===== config.mk =====
export PLATFORM = asap7
export DESIGN_NAME = seven_seg_scanner
export DESIGN_NICKNAME = d
export VERILOG_FILES = /design/src/rtl/seven_seg_scanner.sv
export SDC_FILE = /design/constraint.sdc
export NUM_CORES = 1
export LEC_CHECK = 0
export BUFFER_PORTS_ARGS = -buffer_cell BUFx4_ASAP7_75t_R
export CAP_MARGIN = 20
export CORE_MARGIN = 1.2
export CORE_UTILIZATION = 55
export CORNER = BC
export CTS_CLUSTER_SIZE = 14
export DETAILED_ROUTE_END_ITERATION = 12
export PLACE_DENSITY_LB_ADDON = 0.2
export SYNTH_ARGS = -nofsm -noshare
export SYNTH_HDL_FRONTEND = slang
export SYNTH_SLANG_ARGS = --single-unit

===== constraint.sdc =====
# times in ps, capacitances in fF
create_clock -name clk -period 289 [get_ports clk]
set_input_delay 57.8 -clock clk [delete_from_list [all_inputs] [get_ports clk]]
set_output_delay 57.8 -clock clk [all_outputs]
set_load 10 [all_outputs]

===== src/rtl/seven_seg_scanner.sv =====
// Four-digit common-anode seven-segment scanner with frame-aligned value commit,
// hex decode, optional leading-zero blanking and per-digit decimal points.
module seven_seg_scanner #(
    parameter int REFRESH_DIV = 100000,
    parameter bit BLANK_LZ    = 1'b1
) (
    input  logic        clk,
    input  logic        reset,
    input  logic        load,
    input  logic [15:0] value,
    input  logic [3:0]  dp_mask,
    output logic [6:0]  seg,
    output logic        dp,
    output logic [3:0]  an,
    output logic        frame_start
);

    localparam int CNT_W = $clog2(REFRESH_DIV);
    localparam logic [CNT_W-1:0] CNT_MAX = CNT_W'(REFRESH_DIV - 1);

    logic [CNT_W-1:0] cnt;
    logic [1:0]       idx;
    logic [15:0]      pend_val;
    logic [3:0]       pend_dp;
    logic             pend_flag;
    logic [15:0]      disp_val;
    logic [3:0]       disp_dp;
    logic             tick;
    logic             commit;
    logic [3:0]       nib;
    logic             blank;

    function automatic logic [6:0] hex7(input logic [3:0] n);
        case (n)
            4'h0:    hex7 = 7'b1000000;
            4'h1:    hex7 = 7'b1111001;
            4'h2:    hex7 = 7'b0100100;
            4'h3:    hex7 = 7'b0110000;
            4'h4:    hex7 = 7'b0011001;
            4'h5:    hex7 = 7'b0010010;
            4'h6:    hex7 = 7'b0000010;
            4'h7:    hex7 = 7'b1111000;
            4'h8:    hex7 = 7'b0000000;
            4'h9:    hex7 = 7'b0010000;
            4'hA:    hex7 = 7'b0001000;
            4'hB:    hex7 = 7'b0000011;
            4'hC:    hex7 = 7'b1000110;
            4'hD:    hex7 = 7'b0100001;
            4'hE:    hex7 = 7'b0000110;
            default: hex7 = 7'b0001110;
        endcase
    endfunction

    assign tick   = (cnt == CNT_MAX);
    assign commit = tick && (idx == 2'd3);

    // Prescaler, scan and commit: a load on the commit edge bypasses the pending register
    always_ff @(posedge clk or posedge reset) begin
        if (reset) begin
            cnt         <= '0;
            idx         <= 2'd0;
            pend_flag   <= 1'b0;
            disp_val    <= 16'h0000;
            disp_dp     <= 4'h0;
            frame_start <= 1'b0;
        end else begin
            cnt         <= tick ? '0 : cnt + CNT_W'(1);
            frame_start <= commit;
            if (tick) begin
                idx <= idx + 2'd1;
            end
            if (commit) begin
                pend_flag <= 1'b0;
                if (load) begin
                    disp_val <= value;
                    disp_dp  <= dp_mask;
                end else if (pend_flag) begin
                    disp_val <= pend_val;
                    disp_dp  <= pend_dp;
                end
            end else if (load) begin
                pend_flag <= 1'b1;
            end
        end
    end

    // Pending data is qualified by pend_flag, so it needs no reset
    always_ff @(posedge clk) begin
        if (load) begin
            pend_val <= value;
            pend_dp  <= dp_mask;
        end
    end

    always_comb begin
        nib   = 4'h0;
        blank = 1'b0;
        case (idx)
            2'd0: nib = disp_val[3:0];
            2'd1: begin
                nib   = disp_val[7:4];
                blank = (disp_val[15:4] == 12'h000);
            end
            2'd2: begin
                nib   = disp_val[11:8];
                blank = (disp_val[15:8] == 8'h00);
            end
            default: begin
                nib   = disp_val[15:12];
                blank = (disp_val[15:12] == 4'h0);
            end
        endcase
        if (!BLANK_LZ) begin
            blank = 1'b0;
        end
    end

    // Output register stage
    always_ff @(posedge clk or posedge reset) begin
        if (reset) begin
            an  <= 4'b1111;
            seg <= 7'b1111111;
            dp  <= 1'b1;
        end else if (blank) begin
            an  <= 4'b1111;
            seg <= 7'b1111111;
            dp  <= 1'b1;
        end else begin
            an  <= ~(4'b0001 << idx);
            seg <= hex7(nib);
            dp  <= ~disp_dp[idx];
        end
    end

endmodule


==> results of run 1 <==
area by class of cell:
cell class | instances | area, sq um
clock buffer | 12 | 0.962
fill | 486 | 28.5
sequential | 73 | 25.9
tie | 53 | 2.32
inverter | 33 | 1.44
clock inverter | 4 | 0.335
timing repair buffer | 42 | 4.24
tap | 68 | 1.98
multi-input combinational | 203 | 21.0
sequential cells by signal, indices dropped and copies added, names as in the netlist:
signal / flops
pend_flag: 1
cnt: 17
idx: 2
disp_dp: 4
an: 4
frame_start: 1
pend_val: 16
disp_val: 16
seg: 7
dp: 1
pend_dp: 4
per-layer routing:
metal / GRT usage / share of wire
M2: 0.169 / 0.42
M3: 0.126 / 0.45
M4: 0.0250 / 0.099
M5: 0.0279 / 0.028
M6: 0 / 0
M7: 0 / 0
cells in the mapped netlist (all sizes together):
library cell,count
AND2,14
AND3,12
AND4,4
AO21,23
AO211,5
AO221,3
AOI211,5
BUF,16
DFFASRHQN,53
DFFHQN,20
INV,33
MAJ,1
NAND2,34
NOR2,21
OA21,27
OA211,7
OA22,1
OA222,1
OAI21,5
OR2,11
OR3,9
OR4,5
OR5,6
TIEHI,1
XNOR2,6
XOR2,3
critical path: cells and delay by family, from the launching register on:
family	cells	cell delay, ps
AND/OR/NAND/NOR	3	139
flip-flops	1	58
AO/OA/AOI/OAI	1	32
stage by stage:
step	hold WS (ps)	cells	util
floorplan	40.1	378	-
global placement	41.4	472	0.656
detailed placement	41.8	472	0.656
CTS	27.1	488	0.671
global route	24.4	488	0.671
finish	28.2	488	0.671
power by group through the flow:
stage	Combinational, uW	Clock (uW)	Sequential [uW]
6_report	110	208	338
5_1_grt	115	222	339
4_1_cts	110	211	338
3_5_place_dp	110	0	348
3_3_place_gp	109	0	348
2_1_floorplan	86.0	0	347
how the worst max path moves through the flow:
stage / start / to / slack [ps] / cells past startpoint
global route: cnt[0] / disp_val[0] / 44 / 4
finish: cnt[0] / disp_val[0] / 53 / 4
detailed placement: cnt[0] / disp_val[0] / 56 / 4
CTS: cnt[0] / disp_val[0] / 52 / 4
global placement: cnt[0] / cnt[16] / 61 / 5
floorplan: load / disp_val[14] / 65 / 7
layout by cell type (no fill, tap or decap):
cell	n
DFFASRHQNx1	53
TIEHIx1	53
BUFx4	35
NAND2x1	34
INVx1	33
OA21x2	27
AO21x1	22
NOR2x1	21
DFFHQNx1	20
AND2x2	14
AND3x1	12
OR2x2	11
BUFx2	10
OR3x1	9
OA211x2	7
OR5x1	6
XNOR2x2	6
BUFx3	6
OR4x1	5
OAI21x1	5
AOI211x1	5
AO211x2	5
AND4x1	4
AO221x1	3
XOR2x2	3
INVx3	3
BUFx4f	2
MAJx2	1
OA222x2	1
OA22x2	1
AO21x2	1
INVx6	1
BUFx6f	1
kinds of logic after synthesis:
kind of cell | after synthesis
xor gates and xnor gates | 9
other | 1
AOI/OAI and AO/OA | 77
and+or+nand+nor | 116
adders and majority gates | 1
DFF | 73
buffers and inverters | 49
==> impl_metrics.tcl, run 1 <==
set metrics [dict create \
    worst_slack_ps 53.1 \
    vias 3013 \
    regToRegSetupSlack_ps 53 \
    drt-total-wl_microns 738 \
    die_w_microns 11.9 \
    hold_viol 0 \
    cts_tree "done" \
    cts.sinks 73 \
    fp.dieH_microns 11.9 \
    synth-adder-area-share 0.00264 \
    clock-root-buffer "BUFx2" \
    drt_first_pass_iters 3 \
    cts_max_level 3 \
    grt_pass1_vias 2867 \
    fp.coreArea_sq_um 86.8 \
    swShare 0.317 \
    min_from "value[2]" \
    wl_m4_microns 73 \
    hold_path.class "input pin to flip-flop" \
    slew_viol_final 0 \
    dr_wl_m3_microns 333 \
    insertion_delay_ps 47 \
    worst_pin_slew_ps 159 \
    cts_setup_buffers 0 \
    worstPathCellList "OR5x1 -> OR4x1 -> OR3x1 -> OA21x2" \
    start_util 0.572 \
    clockBufferDepth 2 \
    yosysTopAreaCell "DFFASRHQNx1" \
    synth_seq_area_share 0.522 \
    ctsResizeCount 0 \
    grtUsageTotal 0.0702 \
    syn_avg_cell_area_sq_um 0.152 \
    port_buffers 35 \
    r2r_end "disp_val[0]" \
    synth_comb_area_leader "simple AND/OR/NAND/NOR gates" \
    power-per-cell-area_nw_per_um2 11300 \
    critical_path_class "flip-flop to flip-flop" \
    pre_cts_ws_ps 56.3 \
    cap_violations 0 \
    final_layout_size_suffix_gt1_frac 0.321 \
    ant_nets 0 \
    setup_viol 0 \
    switchingPower_uw 208 \
    power.total_uw 656 \
    max_freq_mhz 4240 \
    drtIter0Drc 102 \
    rows 34 \
    synth_area_leaders "DFFASRHQNx1 (40%), DFFHQNx1 (12%), NAND2x1 (6.0%), OA21x2 (5.6%), AO21x1 (3.9%)" \
    antenna_cells 0 \
    power_leakage_uw 0.0292 \
    top_level_ports 36 \
    internal-power_uw 448 \
    start_kind "flip-flop" \
    yosysUniqueCellTypes 28 \
    postPlaceCellArea_sq_um 56.9 \
    synth-compound-area-share 0.181 \
    grt_max_degree 35 \
    synth_warnings 1 \
    nNetsFinal 438 \
    cp_max_fo 20 \
    synth_top_area_share 0.405 \
    grt_pass1_wl_microns 1290 \
    endpoint_kind "flip-flop" \
    power.clock.fraction 0.318 \
    seqPwrFrac 0.515 \
    avgViaCountPerCell 6.17 \
    cp.required_ps 332 \
    cts_buffers 9 \
    hold_buffers 0 \
    synthCells 326 \
    min_path_cells 2 \
    finalCriticalPeriod_ps 236 \
    grt_setup_unrepaired "false" \
    slew_headroom 0.502 \
    cp_slowest_cell "DFFASRHQNx1" \
    slowest_delay_ps 58 \
    post-route-drc-count 0 \
    r2r_cells 4 \
    wl_per_cell_microns 1.51 \
    crit_arrival_ps 279 \
    clk_pin_slew_ps 28 \
    overflow 0 \
    area_growth_pct 17.3 \
    status "complete, no violations" \
    skew_ps 4.90 \
    ys_seq_elements 73 \
    tns_ps 0 \
    netlist_area_sq_um 49.6 \
    finalCritPeriodShare 0.816 \
    synth_xor_area_frac 0.0291 \
    min_to "pend_val[2]" \
    synth_simple_gate_area_frac 0.211 \
    wirelength_m2_microns 310 \
    p_comb_frac 0.168 \
    worstReg2RegStart "cnt[0]" \
    vdd_drop_max_v 0.00285 \
    gp_congestion 0.557 \
    place_hpwl_microns 560 \
    fin_area_sq_um 58.2 \
    design.die.area_sq_um 142 \
]
Note: power is estimated with default switching activity, not from simulation.
==> inputs of run 2 (changes only) <==
==> constraint.sdc (replaced) <==
# times in ps, capacitances in fF
create_clock -name clk -period 225 [get_ports clk]
set_input_delay 45 -clock clk [delete_from_list [all_inputs] [get_ports clk]]
set_output_delay 45 -clock clk [all_outputs]
set_load 10 [all_outputs]
==> run 2 against run 1 <==
Compared with the run above: sequential cell count stayed put; maximum frequency is 7.8% higher; register-to-register slack worse by 47 ps; wire length is 5.3% higher; largest cell class unchanged; highest routed layer unchanged.
==> impl_metrics.tcl, run 2 (same netlist as run 1, synthesis figures left out) <==
set metrics [dict create \
    cp-startpoint "idx[0]" \
    max_freq_mhz 4570 \
    power_leakage_uw 0.0311 \
    avgViaCountPerCell 6.23 \
    insertion_delay_ps 48 \
    worstPathCellList "BUFx3 -> AND2x2 -> AO211x2 -> OA211x2 -> AND3x1 -> OR5x1" \
    fp.coreArea_sq_um 86.8 \
    nNetsFinal 447 \
    finalCritPeriodShare 0.973 \
    regToRegSetupSlack_ps 6 \
    grt_setup_unrepaired "false" \
    m2_usage 0.165 \
    antenna_cells 0 \
    post-route-drc-count 0 \
    cp_slowest_cell "DFFASRHQNx1" \
    largestRegisters "cnt (17), disp_val (16), pend_val (16)" \
    r2r_cells 6 \
    cp.required_ps 268 \
    grt_busiest_layer "M2" \
    holdWs_ps 12.3 \
    grtUsageTotal 0.0721 \
    die_w_microns 11.9 \
    crit_buf_inv 1 \
    path_delay_family "simple AND/OR/NAND/NOR gates" \
    design.die.area_sq_um 142 \
    cts_buffers 9 \
    power-per-cell-area_nw_per_um2 15600 \
    port_buffers 35 \
    place_hpwl_microns 589 \
    r2r_end "seg[3]" \
    area_growth_pct 20.0 \
    worstReg2RegStart "idx[0]" \
    vdd_drop_max_v 0.00540 \
    m4_usage 0.0250 \
    tns_ps 0 \
    ant_nets 0 \
    endpoint_kind "flip-flop" \
    drt-total-wl_microns 777 \
    slew_headroom 0.717 \
    rows 34 \
    setup_viol 0 \
    grt_pass1_vias 2965 \
    finalCriticalPeriod_ps 219 \
    wl_per_cell_microns 1.56 \
    globalRoutem3Util 0.140 \
    cts.sinks 73 \
    overflow 0 \
    drt_first_pass_iters 4 \
    hold_viol 0 \
    cp_max_fo 12 \
    drtIter0Drc 124 \
    largest_reg_flops 17 \
    start_util 0.572 \
    vias 3097 \
    critical_path_class "flip-flop to flip-flop" \
    clk_pin_slew_ps 27 \
    layout_common_cells "DFFASRHQNx1 (53), TIEHIx1 (53), BUFx4 (36)" \
    worst_pin_slew_ps 90.4 \
    top_level_ports 36 \
    grt_max_degree 40 \
    status "complete, no violations" \
    final_layout_size_suffix_gt1_frac 0.338 \
    slew_viol_final 0 \
    clockBufferDepth 2 \
    crit_arrival_ps 262 \
    cap_violations 0 \
    cts_max_level 3 \
    fp.dieH_microns 11.9 \
    hold_path.class "input pin to async pin" \
    regMostFlops "cnt" \
    layout.cells.non_filler 497 \
    gp_congestion 0.536 \
    skew_ps 4.95 \
    cts_tree "done" \
    hold_buffers 0 \
    start_kind "flip-flop" \
    dp_cells 481 \
    grt_pass1_wl_microns 1330 \
    clock-root-buffer "BUFx2" \
    slowest_delay_ps 62 \
]
## run 2: report_power, final
group	switching (uW)	internal (uW)	leakage, uW
sequential	16.4	417	0.00915
combinational	75.3	66.2	0.0205
clock	178	176	0.00145
## run 2: how the worst max path moves through the flow
stage,endpoint,slack [ps],cells past startpoint
6_report,seg[3],6,6
5_1_grt,seg[3],3,6
4_1_cts,seg[3],5,5
3_5_place_dp,seg[3],8,5
3_3_place_gp,seg[3],13,5
2_1_floorplan,cnt[16],5,6
## run 2: area by class of cell
type	instances	area (sq um)
Fill cell	470	27.2
Sequential cell	73	25.9
Multi-Input combinational cell	203	21.0
Timing Repair Buffer	51	5.03
Tie cell	53	2.32
Tap cell	68	1.98
Clock buffer	14	1.62
Inverter	33	1.46
Clock inverter	2	0.204
## run 2: worst register-to-register path, delay by kind of cell, from the launching register on
family	cells	stage delay [ps]
AOI/OAI and AO/OA	2	56
buffers and inverters	1	30
DFF	1	62
and+or+nand+nor	3	69
## run 2: stage by stage
stage / setup slack [ps] / utilization / power [uW] / instance area [sq um]
2_1_floorplan: 5.20 / - / 556 / 51.9
4_1_cts: 4.75 / 0.686 / 933 / 59.5
6_report: 6.10 / 0.686 / 930 / 59.5
3_3_place_gp: 12.8 / 0.665 / 586 / 57.7
3_5_place_dp: 8.37 / 0.665 / 588 / 57.7
5_1_grt: 2.53 / 0.686 / 956 / 59.5
## run 2: repair_timing
item                                    CTS  global route
setup buffers                             0             0
endpoints found under the setup margin    0             1
resized for setup                         0             1
## run 2: routing by layer
layer,vias to the layer above,routed length [microns]
M5,0,20
M4,19,65
M7,-,0
M3,131,372
M2,1711,319
M1,1236,-
M6,0,0
